==> src/rtl/sn_pkg.sv <==
// sn_pkg: shared types and helpers for the stochastic stream generator
package sn_pkg;
  typedef enum logic {IDLE, RUN} state_t;
  localparam logic [3:0] SEED_DEF = 4'h1;
  function automatic logic [3:0] to_offset(input logic [3:0] x);
    return {~x[3], x[2:0]};
  endfunction
  function automatic logic [3:0] rotl(input logic [3:0] v, input int k);
    logic [7:0] d;
    d = {v, v} << (k % 4);
    return d[7:4];
  endfunction
endpackage

==> src/rtl/sn_lfsr.sv <==
// sn_lfsr: 4-bit x^4+x^3+1 LFSR; SNG_DEBRUIJN_EN inserts 0000 after 1000 for a 16-state cycle
module sn_lfsr
  import sn_pkg::*;
#(
  parameter logic [3:0] RST_VAL = SEED_DEF
) (
  input  logic       clk,
  input  logic       rst_n,
  input  logic       load,
  input  logic [3:0] seed,
  input  logic       step,
  output logic [3:0] q
);
  logic fb;
`ifdef SNG_DEBRUIJN_EN
  assign fb = q[3] ^ q[2] ^ (q[2:0] == 3'b000);
`else
  assign fb = q[3] ^ q[2];
`endif
  // shift register: seed on load, advance on step
  always_ff @(posedge clk or negedge rst_n)
    if (!rst_n) q <= RST_VAL;
    else if (load) q <= seed;
    else if (step) q <= {q[2:0], fb};
endmodule

==> src/rtl/sn_stream_gen.sv <==
// sn_stream_gen: binary-to-bipolar-stochastic encoder, LANES streams; SNG_DEBRUIJN_EN selects 16-state sequence
module sn_stream_gen
  import sn_pkg::*;
#(
  parameter int         LANES = 4,
  parameter int         LEN_W = 4,
  parameter logic [3:0] SEED  = SEED_DEF
) (
  input  logic                  i_clk_sng,
  input  logic                  i_rst_n_sng,
  input  logic                  i_valid_sng,
  output logic                  o_ready_sng,
  input  logic [LANES-1:0][3:0] i_x_sng,
  input  logic [LEN_W-1:0]      i_len_sng,
  output logic                  o_sn_valid_sng,
  input  logic                  i_sn_ready_sng,
  output logic [LANES-1:0]      o_sn_bit_sng,
  output logic                  o_last_sng
);
  state_t state, state_nx;
  logic [LANES-1:0][3:0] xoff;
  logic [LEN_W-1:0] len_q, cnt;
  logic [3:0] lfsr;
  logic run, accept, xfer;
  assign run    = state == RUN;
  assign accept = i_valid_sng & o_ready_sng;
  assign xfer   = o_sn_valid_sng & i_sn_ready_sng;
  // state register
  always_ff @(posedge i_clk_sng or negedge i_rst_n_sng)
    if (!i_rst_n_sng) state <= IDLE;
    else state <= state_nx;
  // next state: start on accept, finish when the last bit is taken
  always_comb begin
    state_nx = state;
    if (!run) state_nx = accept ? RUN : IDLE;
    else state_nx = (xfer & o_last_sng) ? IDLE : RUN;
  end
  // handshake outputs derived from state and counter
  always_comb begin
    o_ready_sng    = !run;
    o_sn_valid_sng = run;
    o_last_sng     = run & (cnt == len_q);
  end
  // operands latched on accept; counter advances per transferred bit
  always_ff @(posedge i_clk_sng or negedge i_rst_n_sng)
    if (!i_rst_n_sng) begin
      xoff  <= '0;
      len_q <= '0;
      cnt   <= '0;
    end else if (accept) begin
      for (int i = 0; i < LANES; i++) xoff[i] <= to_offset(i_x_sng[i]);
      len_q <= i_len_sng;
      cnt   <= '0;
    end else if (xfer) cnt <= cnt + 1'b1;
  sn_lfsr #(.RST_VAL(SEED)) u_lfsr (
    .clk  (i_clk_sng),
    .rst_n(i_rst_n_sng),
    .load (accept),
    .seed (SEED),
    .step (xfer),
    .q    (lfsr)
  );
  for (genvar k = 0; k < LANES; k++) begin : g_lane
    assign o_sn_bit_sng[k] = run & (rotl(lfsr, k) < xoff[k]);
  end
endmodule
==> config.mk <==
export PLATFORM = asap7
export DESIGN_NAME = sn_stream_gen
export DESIGN_NICKNAME = d
export VERILOG_FILES = /design/src/rtl/sn_pkg.sv /design/src/rtl/sn_lfsr.sv /design/src/rtl/sn_stream_gen.sv
export SDC_FILE = /design/constraint.sdc
export NUM_CORES = 1
export LEC_CHECK = 0
export ABC_AREA = 1
export BUFFER_PORTS_ARGS = -buffer_cell BUFx2_ASAP7_75t_R
export CORE_UTILIZATION = 49
export CORNER = TC
export DETAILED_ROUTE_END_ITERATION = 10
export GPL_TIMING_DRIVEN = 0
export PLACE_DENSITY = 0.76
export SLEW_MARGIN = 20
export SYNTH_ARGS = -nofsm -noshare
export SYNTH_HDL_FRONTEND = slang
export SYNTH_SLANG_ARGS = --single-unit
==> constraint.sdc <==
# times in ps, capacitances in fF
create_clock -name i_clk_sng -period 190 [get_ports i_clk_sng]
set_clock_uncertainty 20 [all_clocks]
set_input_delay 28.5 -clock i_clk_sng [delete_from_list [all_inputs] [get_ports i_clk_sng]]
set_output_delay 28.5 -clock i_clk_sng [all_outputs]
set_load 0.5 [all_outputs]
Word level (Yosys, flattened, before mapping)
Cells that the tools add are included.
{"block": "totals", "word_cells": 36, "out_inout_bits": 7, "inputBits": 24, "latchBits": 0, "ram_bits": 0, "mem_bits_ro": 0, "ff_bits": 29, "memories": 0}
{"block": "op_classes", "n_bitwise": 13, "n_shift": 0, "muxes": 7, "n_div": 0, "order_cmp": 4, "n_reduce_logical": 2, "n_eq_ne": 1, "multipliers": 0, "addsub": 1}
{"operator": "less-than comparator 4 bit", "n": 4}
{"operator": "two-way mux 4 bit", "n": 4}
{"operator": "AND 1 bit", "n": 8}
{"operator": "adder 4 x 1 -> 4 bit (second input constant)", "n": 1}
{"operator": "equality test 4 bit", "n": 1}
{"operator": "NOT 1 bit", "n": 4}
{"operator": "two-way mux 1 bit", "n": 3}
{"operator": "nonzero test 2 bit", "n": 1}
{"operator": "logical NOT 1 bit", "n": 1}
{"operator": "XOR 1 bit", "n": 1}

Logic depth before layout (Yosys ltp)
Gate-level depths: netlist of run 1.
{"block": "logic_depth", "word_depth": 5, "mapped_depth": 6, "ltp_nobuf": 5}

Hierarchy
Synthesis of run 1 repeated with hierarchy kept, for this count alone.
{"block": "unflattened", "hier_cells": 177, "hier_area_um2": 25.705}
{"module": "sn_stream_gen", "seq_area_each_um2": 9.477, "area_each_um2": 21.783, "cells_per_inst": 148, "n_inst": 1}
{"module": "sn_lfsr", "seq_area_each_um2": 1.516, "area_each_um2": 3.922, "cells_per_inst": 29, "n_inst": 1}

Least setup slack after synthesis of run 1
OpenSTA, ideal clock, no wires.
{"block": "synth_path", "path_kind": "register to output", "from": "register u_lfsr.q[2]", "to": "output port o_sn_bit_sng[1]", "setup_slack_ps": -22.5, "path_buffers": 0, "arrival_time_ps": 164.0, "stages_incl_launch_ff": 5, "required_ps": 141.5, "cell_sequence": "DFFASRHQNx1 -> INVx1 -> NOR2x1 -> NOR3x1 -> AOI21x1"}
{"block": "synth_between", "elab_chain_len": 2}
{"item": "start, declared", "line_no": "sn_lfsr.sv:12", "rtl": "output logic [3:0] q"}
{"item": "start signal, assigned", "line_no": "sn_lfsr.sv:24", "rtl": "else if (step) q <= {q[2:0], fb};"}
{"item": "less-than comparator 4 bit", "line_no": "sn_stream_gen.sv:64", "rtl": "assign o_sn_bit_sng[k] = run & (rotl(lfsr, k) < xoff[k]);"}
{"item": "AND 1 bit", "line_no": "sn_stream_gen.sv:64"}
{"item": "end, declared", "line_no": "sn_stream_gen.sv:17", "rtl": "output logic [LANES-1:0] o_sn_bit_sng,"}
Every way passes these cells.

Worst setup path in the final report of run 1
{"block": "layout_path", "from": "register u_lfsr.q[3]", "to": "output port o_sn_bit_sng[0]"}
The elaborated chain is that of the path after synthesis.

==> impl_results.md, run 1 <==
* DRT Pass-1 Iters at 2
* CTS max path bufs at 2
* Final Worst Setup Slack at -88.8 ps
* Top cells by instance count after synthesis: DFFASRHQNx1 (29), NOR2x1 (27), AO21x1 (19), INVx1 (17), NAND2x1 (16)
* Post-DP Area at 29.9 µm²
* Slew Viols, Final at 0
* Gate count after technology mapping at 164
* Synth top area share at 44.6%
* Synthesized area at 24.6 µm²
* YS warnings at 1
* Failing checks: negative setup slack
* Number of DRC markers in iteration 0 at 13
* Num Clock Sinks at 29
* Diode count at 0
* Die X at 9.09 µm
* Mean Syn Cell Area at 0.150 µm²
* Outcome: complete, but fails checks
* Drt via density at 5.59
* Drc violations at 0
* First-pass GRT wire length at 876 µm
* GRT overflow at 0
* Vias in the first global route at 1935
* Layout cell share with drive strength beyond 1 at 55.1%
* Root buf cell: BUFx2
* Peak Freq at 3.59 GHz
* Max-cap violation count at 0
* Number of port buffers at 30
* Setup crit end kind: primary output
* H-tree lvl count at 2
* Final Hold Fails at 0
* Die area at 82.6 µm²
* Post-synthesis sequential area ratio at 44.6%
* Worst path cell trace: INVx2, NOR2x2, OAI21x1, AOI21x1, BUFx3
* Setup Viol. Count Final at 36
* Routed len/inst at 1.53 µm
* Most numerous cell in the Yosys netlist: DFFASRHQNx1
* Crit Path Max Fanout at 5
* Total wire length at 538 µm
* Largest cells by area after synthesis: DFFASRHQNx1 (45%), NOR2x1 (9.6%), AO21x1 (6.7%)
* Area of the multi-input gates at 13.1 µm²
* Antenna Nets Post-Route at 0
* Placer Congestion at 0.498
* Area grow syn2layout at 53.7%
* RSZ-0062 raised after global routing: yes
* Fin area at 37.9 µm²
* Period utilization at 147%
* CP peak stage delay at 86 ps
* Clk slew on worst S/H paths at 28 ps
* Crit path DAT at 230 ps
* Unique cell type count in the Yosys netlist at 24
* Crit path required time at 142 ps
* Pwr per Cell Area at 37100 mW/mm²
* Clk Latency, worst-skew pair at 49 ps
* Storage cell area at 11.0 µm²
* Setup CP Type: reg -> out
* Synth async-reset ratio at 100%
* FF+latch count, synth at 29
* Minimum clock period at 279 ps
* Leak pwr at 0.0318 µW
* Via count at 1961
* Pre-CTS WS at -45.0 ps
* Predominant post-synthesis flop cell: DFFASRHQNx1
* CTS tree: built
* DPL Wire Length at 327 µm
* Critical Path Slowest Stage Cell: DFFASRHQNx1
* Core Region at 47.4 µm²
* Cell taking the most area after synthesis: DFFASRHQNx1
* Die height at 9.09 µm
* Pin count of the biggest net entering global routing at 29
* # fillers at 234
* CTS Buf Count at 5
* Slew headroom at 61.1%
* Peak VDD IR at 7020 µV
* Initial Util at 52.0%
* Nets at 325
* Worst hold path class: in -> reg
* Global-route usage over all layers at 8.98%
* Worst Tran Pin Value at 124 ps
* CP startpoint kind: flip-flop
* # IOs at 31
* # rows at 25
==> power breakdown <==
part	switching (µW)	leakage [µW]	total (µW)	internal [µW]
logic	381	0.0261	898	516
clock network	59.4	0.000648	109	49.4
registers	91.1	0.00502	400	309
==> stage by stage <==
stage | hold WS, ps | util [%] | power [µW] | cells | setup TNS [ps]
floorplan | -18.2 | - | 960 | 192 | -180
global placement | 33.0 | 63.1 | 1060 | 272 | -529
detailed placement | 33.4 | 63.1 | 1070 | 272 | -573
CTS | 3.79 | 78.7 | 1380 | 346 | -1635
global route | 3.73 | 79.9 | 1450 | 351 | -1862
finish | 4.52 | 79.9 | 1410 | 351 | -1732
==> layout by cell type (no fill, tap or decap), types with 3 or more instances in the layout <==
cell,instances
XNOR2x2,4
BUFx6f,10
INVx2,4
NOR3x1,4
AO22x2,4
XOR2x2,6
AOI21x1,6
DFFASRHQNx1,29
OAI21x1,5
NOR2x1,14
INVx1,12
OA21x2,6
BUFx3,25
MAJx2,4
NAND2x1,12
NOR2x2,15
BUFx2,72
AND3x1,4
NAND2x2,6
BUFx12f,3
AO21x1,19
TIEHIx1,29
==> sequential cells by signal, summed over array words and instances, names as in the netlist <==
| signal | cells |
|---|---|
| o_sn_valid_sng | 1 |
| len_q | 4 |
| xoff | 16 |
| u_lfsr.q | 4 |
| cnt | 4 |
==> layer usage <==
layer / up-vias / routed length [µm] / GRT usage, %
M1: 770 / - / -
M7: - / 0 / 0
M4: 19 / 58 / 3.31
M3: 96 / 278 / 19.3
M6: 0 / 0 / 0
M5: 0 / 15 / 2.44
M2: 1076 / 185 / 18.4
==> worst paths after layout <==
path | startpoint | to | slack, ps | depth (start not counted)
max | u_lfsr.q[3] | o_sn_bit_sng[0] | -89 | 5
min | i_valid_sng | o_sn_valid_sng | 5 | 4
max reg2reg | o_sn_valid_sng | len_q[3] | -51 | 6
min reg2reg | xoff[4] | xoff[4] | 50 | 2
max in group asynchronous | i_rst_n_sng | xoff[7] | 78 | 5
min in group asynchronous | i_rst_n_sng | u_lfsr.q[0] | 6 | 5
==> logic make-up (layout without fill, tap and decap cells) <==
group	after synthesis	in the layout	synth area share, %
and+or+nand+nor	58	59	23.1
buffers and inverters	22	130	6.69
xor gates and xnor gates	10	10	6.51
other	1	29	0.178
AOI/OAI and AO/OA	40	40	16.8
adders and majority gates	4	4	2.13
DFF	29	29	44.6
==> final cells by class <==
cell class              count  area share [%]
well taps                  50            3.85
tie cells                  29            3.35
multi-input cells         113            34.6
plain buffers               4            2.39
clock buffers               7            1.62
repair buffers            101            22.6
flip-flops and latches     29            29.0
inverters                  18            2.58
==> worst max-delay path, delay by kind of cell, from the launching register on <==
family	cells	cell delay, ps
buf+inv	2	49
flops	1	86
compound gates	2	27
simple gates	1	18
==> repair_timing <==
item	4_1_cts	5_1_grt
gates cloned	5	0
hold buffers	43	0
pin swaps	20	7
endpoints found under the hold margin	51	0
setup buffers	19	5
setup endpoints to repair	36	36
resized for setup	40	3
(Power assumes the default switching activity.)
==> run 2: changes to the inputs <==
--- a/config.mk
+++ b/config.mk
@@ -13,3 +13,3 @@
 export GPL_TIMING_DRIVEN = 0
-export PLACE_DENSITY = 0.76
+export PLACE_DENSITY = 0.73
 export SLEW_MARGIN = 20
==> constraint.sdc (replaced) <==
# times in ps, capacitances in fF
create_clock -name i_clk_sng -period 280 [get_ports i_clk_sng]
set_clock_uncertainty 20 [all_clocks]
set_input_delay 42 -clock i_clk_sng [delete_from_list [all_inputs] [get_ports i_clk_sng]]
set_output_delay 42 -clock i_clk_sng [all_outputs]
set_load 5 [all_outputs]
==> impl_results.md, run 2 (same netlist as run 1, synthesis figures left out) <==
* Comb pwr share at 63.0%
* Die area at 82.6 µm²
* CP peak stage delay at 81 ps
* Peak VDD IR at 5230 µV
* RSZ-0062 raised after global routing: yes
* Minimum clock period at 301 ps
* Slew headroom at 59.1%
* # IOs at 31
* CTS Buf Count at 5
* Diode count at 0
* Initial Util at 52.0%
* Sequential cell fraction of total power at 29.0%
* Final Hold Fails at 0
* Crit Path Max Fanout at 4
* # rows at 25
* Clock network fraction of design power at 8.0%
* Nets at 287
* First-pass GRT wire length at 779 µm
* H-tree lvl count at 2
* Routed len/inst at 1.51 µm
* Core Region at 47.4 µm²
* Slew Viols, Final at 0
* Post-layout power at 911 µW
* Global-route usage over all layers at 7.78%
* Num Clock Sinks at 29
* Via count at 1751
* DRT Pass-1 Iters at 2
* Root buf cell: BUFx2
* Placer Congestion at 0.509
* CP startpoint kind: flip-flop
* Pwr per Cell Area at 27500 mW/mm²
* Die height at 9.09 µm
* Area grow syn2layout at 34.4%
* Clk Latency, worst-skew pair at 49 ps
* Outcome: complete, but fails checks
* # fillers at 253
* Die X at 9.09 µm
* Antenna Nets Post-Route at 0
* Setup Viol. Count Final at 5
* DPL Wire Length at 341 µm
* CTS max path bufs at 2
* Critical Path Slowest Stage Cell: DFFASRHQNx1
* Most common cell after layout, fill and taps aside: BUFx2
* Layout cell share with drive strength beyond 1 at 41.8%
* Pin count of the biggest net entering global routing at 30
* Clk slew on worst S/H paths at 26 ps
* Worst hold slack at 4.08 ps
* Crit path required time at 218 ps
* Vias in the first global route at 1777
* Worst Tran Pin Value at 131 ps
* Setup CP Type: reg -> out
* Failing checks: negative setup slack
* Number of port buffers at 30
* Crit path DAT at 239 ps
* Setup crit end kind: primary output
* Peak Freq at 3.32 GHz
* Worst hold path class: in -> reg
* Final Worst Setup Slack at -21.3 ps
* Worst path cell trace: INVx2, BUFx6f, MAJx2, AOI21x1, BUFx3
* Sw frac at 42.0%
* Drt via density at 5.59
* Max-cap violation count at 0
* Number of DRC markers in iteration 0 at 13
* Largest Register: xoff
* Period utilization at 108%
* Commonest non-fill, non-tap cells in the layout: BUFx2 (53), DFFASRHQNx1 (29), TIEHIx1 (29)
* CTS tree: built
* Largest register FFs at 16
* Total wire length at 474 µm
* Drc violations at 0
* GRT overflow at 0
* Internal power at 529 µW
* Leak pwr at 0.0240 µW
* Net Sw Power at 382 µW
## run 2: cell count changes in the layout (fill, tap and decap cells not counted), sizes merged
cell / before / now
AND2: 3 / 2
BUF: 112 / 75
## run 2: repair_timing
item	4_1_cts	5_1_grt
setup buffers	11	2
hold buffers	18	3
pin swaps	5	0
setup endpoints to repair	5	5
hold endpoints to repair	45	3
resized for setup	10	0
## run 2: through the flow
stage	std cells	util, %	setup TNS (ps)	setup slack, ps	cell area (µm²)
2_1_floorplan	192	-	0	33.1	25.9
3_3_place_gp	272	62.3	0	10.4	29.5
3_5_place_dp	272	62.3	0	6.63	29.5
4_1_cts	308	69.0	-79.8	-20.3	32.7
5_1_grt	313	69.9	-129	-31.1	33.1
6_report	313	69.9	-82.0	-21.3	33.1
## run 2: per-layer routing
| layer | wire [µm] | vias to the layer above | share of wire [%] | track usage (%) |
|---|---|---|---|---|
| M1 | - | 693 | - | - |
| M2 | 169 | 947 | 36 | 15.4 |
| M3 | 242 | 90 | 51 | 16.7 |
| M4 | 43 | 21 | 9.1 | 3.00 |
| M5 | 17 | 0 | 3.6 | 2.65 |
| M6 | 0 | 0 | 0 | 0 |
| M7 | 0 | - | 0 | 0 |
## run 2: path summary, 6_finish.rpt
path                                start  depth (start not counted)  slack, ps              end
hold reg to reg                   xoff[8]                          2         52          xoff[8]
setup / recovery              u_lfsr.q[0]                          5        -21  o_sn_bit_sng[1]
min in group asynchronous     i_rst_n_sng                          2          6          xoff[4]
hold / removal                 i_x_sng[4]                          3          4          xoff[4]
setup reg to reg           o_sn_valid_sng                          5         45         xoff[15]
max in group asynchronous     i_rst_n_sng                          2        171      u_lfsr.q[0]
## run 2: area by class of cell
type	instances	area (µm²)	area share, %
Tie cell	29	1.27	3.83
Sequential cell	29	11.0	33.2
Inverter	18	0.919	2.77
Tap cell	50	1.46	4.40
Timing Repair Buffer	64	5.03	15.2
Multi-Input combinational cell	112	12.1	36.5
Buffer	4	0.758	2.29
Clock buffer	7	0.612	1.85
## run 2: worst max-delay path, delay by kind of cell, from the launching register on
kind,cells,cell delay [ps]
adders and majority gates,1,28
DFF,1,81
AOI/OAI and AO/OA,1,12
buffers and inverters,3,68
## run 2: power groups by stage
stage          combinational, µW  sequential, µW  clock, µW
6_report                     574             264       72.8
5_1_grt                      597             268       77.1
4_1_cts                      568             264       73.6
3_5_place_dp                 499             278          0
3_3_place_gp                 490             277          0
2_1_floorplan                424             274          0
==> run 3: changes to the inputs <==
CORE_MARGIN = 1   (was unset)
PLACE_DENSITY = 0.69   (was 0.73)
==> impl_results.md, run 3 (same netlist as run 1, synthesis figures left out) <==
* Final Hold Fails at 0
* Total wire length at 469 µm
* Pin count of the biggest net entering global routing at 30
* DPL Wire Length at 343 µm
* CP top delay family: flip-flops
* Worst path bufs/invs at 2
* Vias in the first global route at 1833
* Largest Register: xoff
* GRT busiest layer: M3
* Worst path cell trace: BUFx3, XOR2x2, NOR3x1, AOI21x1, BUFx3
* Root buf cell: BUFx2
* First-pass GRT wire length at 791 µm
* Layout cell share with drive strength beyond 1 at 43.7%
* Clk slew on worst S/H paths at 27 ps
* Placed cell count at 272
* Die X at 9.09 µm
* Final Worst Setup Slack at -15.0 ps
* Global Route M4 Usage at 3.15%
* Clock network fraction of design power at 7.7%
* Most Frequent Cell on Critical Path: BUFx3
* Pre-CTS WS at 7.90 ps
* Initial Util at 52.0%
* Antenna Nets Post-Route at 0
* Leak pwr at 0.0245 µW
* GR Util M3 at 17.2%
* GRT overflow at 0
* Die height at 9.09 µm
* CP peak stage delay at 65 ps
* Commonest non-fill, non-tap cells in the layout: BUFx2 (52), DFFASRHQNx1 (29), TIEHIx1 (29)
* Sequential cell fraction of total power at 28.1%
* Failing checks: negative setup slack
* Area grow syn2layout at 36.3%
* Setup crit end kind: primary output
* Minimum clock period at 295 ps
* CTS Buf Count at 5
* Max-cap violation count at 0
* Via count at 1760
* Drt via density at 5.53
* Net Sw Power at 385 µW
* Number of DRC markers in iteration 0 at 20
* Critical Path Slowest Stage Cell: DFFASRHQNx1
* H-tree lvl count at 2
* Slew Viols, Final at 0
* Routed len/inst at 1.47 µm
* Crit Path Max Fanout at 4
* DRT Pass-1 Iters at 2
* CTS max path bufs at 2
* Sw frac at 41.5%
* Internal power at 543 µW
* Num Clock Sinks at 29
* Global-route usage over all layers at 7.86%
* Pwr per Cell Area at 27600 mW/mm²
* Period utilization at 105%
* Nets at 292
* Drc violations at 0
* # IOs at 31
* Crit path required time at 218 ps
* # rows at 25
* Peak Freq at 3.39 GHz
* CP startpoint kind: flip-flop
* Clk Latency, worst-skew pair at 49 ps
* Comb pwr share at 64.2%
* # fillers at 276
* CTS tree: built
* Placer Congestion at 0.520
* Die area at 82.6 µm²
* Peak VDD IR at 4810 µV
* Crit path DAT at 233 ps
* R2r setup slk at 46 ps
* Largest register FFs at 16
* Core Region at 47.4 µm²
* Setup CP Type: reg -> out
* M2 usage at 15.0%
* Worst Tran Pin Value at 132 ps
* Setup Viol. Count Final at 5
* Worst hold path class: in -> async
* Slew headroom at 58.8%
* Number of port buffers at 30
* Diode count at 0
* Most common cell after layout, fill and taps aside: BUFx2
* Outcome: complete, but fails checks
* Post-Layout Cell Count at 318
* RSZ-0062 raised after global routing: yes
-- run 3: power groups by stage --
stage | clock, µW | combinational, µW | sequential [µW]
CTS | 73.1 | 578 | 262
global placement | 0 | 491 | 277
detailed placement | 0 | 499 | 279
global route | 77.4 | 620 | 265
floorplan | 0 | 424 | 274
finish | 71.8 | 596 | 260
-- run 3: timing repair --
action	CTS	global route
hold buffers	18	3
hold endpoints to repair	45	3
setup buffers	14	4
cloned	0	0
gates resized for setup	10	3
pin swaps	11	8
endpoints found under the setup margin	5	5
-- run 3: path summary, 6_finish.rpt --
path | from | cells past startpoint | endpoint
min in group i_clk_sng | i_x_sng[0] | 3 | xoff[0]
worst max-delay path | u_lfsr.q[3] | 5 | o_sn_bit_sng[3]
max in group asynchronous | i_rst_n_sng | 2 | u_lfsr.q[0]
worst min register to register | xoff[0] | 2 | xoff[0]
worst min-delay path | i_rst_n_sng | 2 | xoff[8]
worst max register to register | o_sn_valid_sng | 5 | xoff[3]
-- run 3: final cells by class --
type | instances | area [µm²] | area share (%)
multi-input combinational | 112 | 12.1 | 36.1
sequential | 29 | 11.0 | 32.7
timing repair buffer | 69 | 5.42 | 16.2
tap | 50 | 1.46 | 4.34
tie | 29 | 1.27 | 3.78
inverter | 18 | 0.933 | 2.78
buffer | 4 | 0.758 | 2.26
clock buffer | 7 | 0.612 | 1.82
-- run 3: worst register-to-register path: cells and delay by family (launching register included) --
family                 cells  stage delay, ps
flip-flops                 1              76
buffers and inverters      2              56
AND/OR/NAND/NOR            2              42
AO/OA/AOI/OAI              1              22
-- run 3: metal layers --
layer / vias to the layer above / wire (µm)
M1: 703 / -
M2: 962 / 171
M3: 69 / 243
M4: 26 / 33
M5: 0 / 20
M6: 0 / 0
M7: - / 0
-- run 3: through the flow --
stage	instance area, µm²	setup TNS, ps	hold slack, ps	utilization (%)	total power [µW]
4_1_cts	32.9	-75.3	1.72	69.5	913
3_5_place_dp	29.5	0	46.9	62.3	777
2_1_floorplan	25.9	0	-4.67	-	698
6_report	33.6	-52.3	2.66	70.9	928
5_1_grt	33.6	-104	1.03	70.9	962
3_3_place_gp	29.5	0	46.6	62.3	768
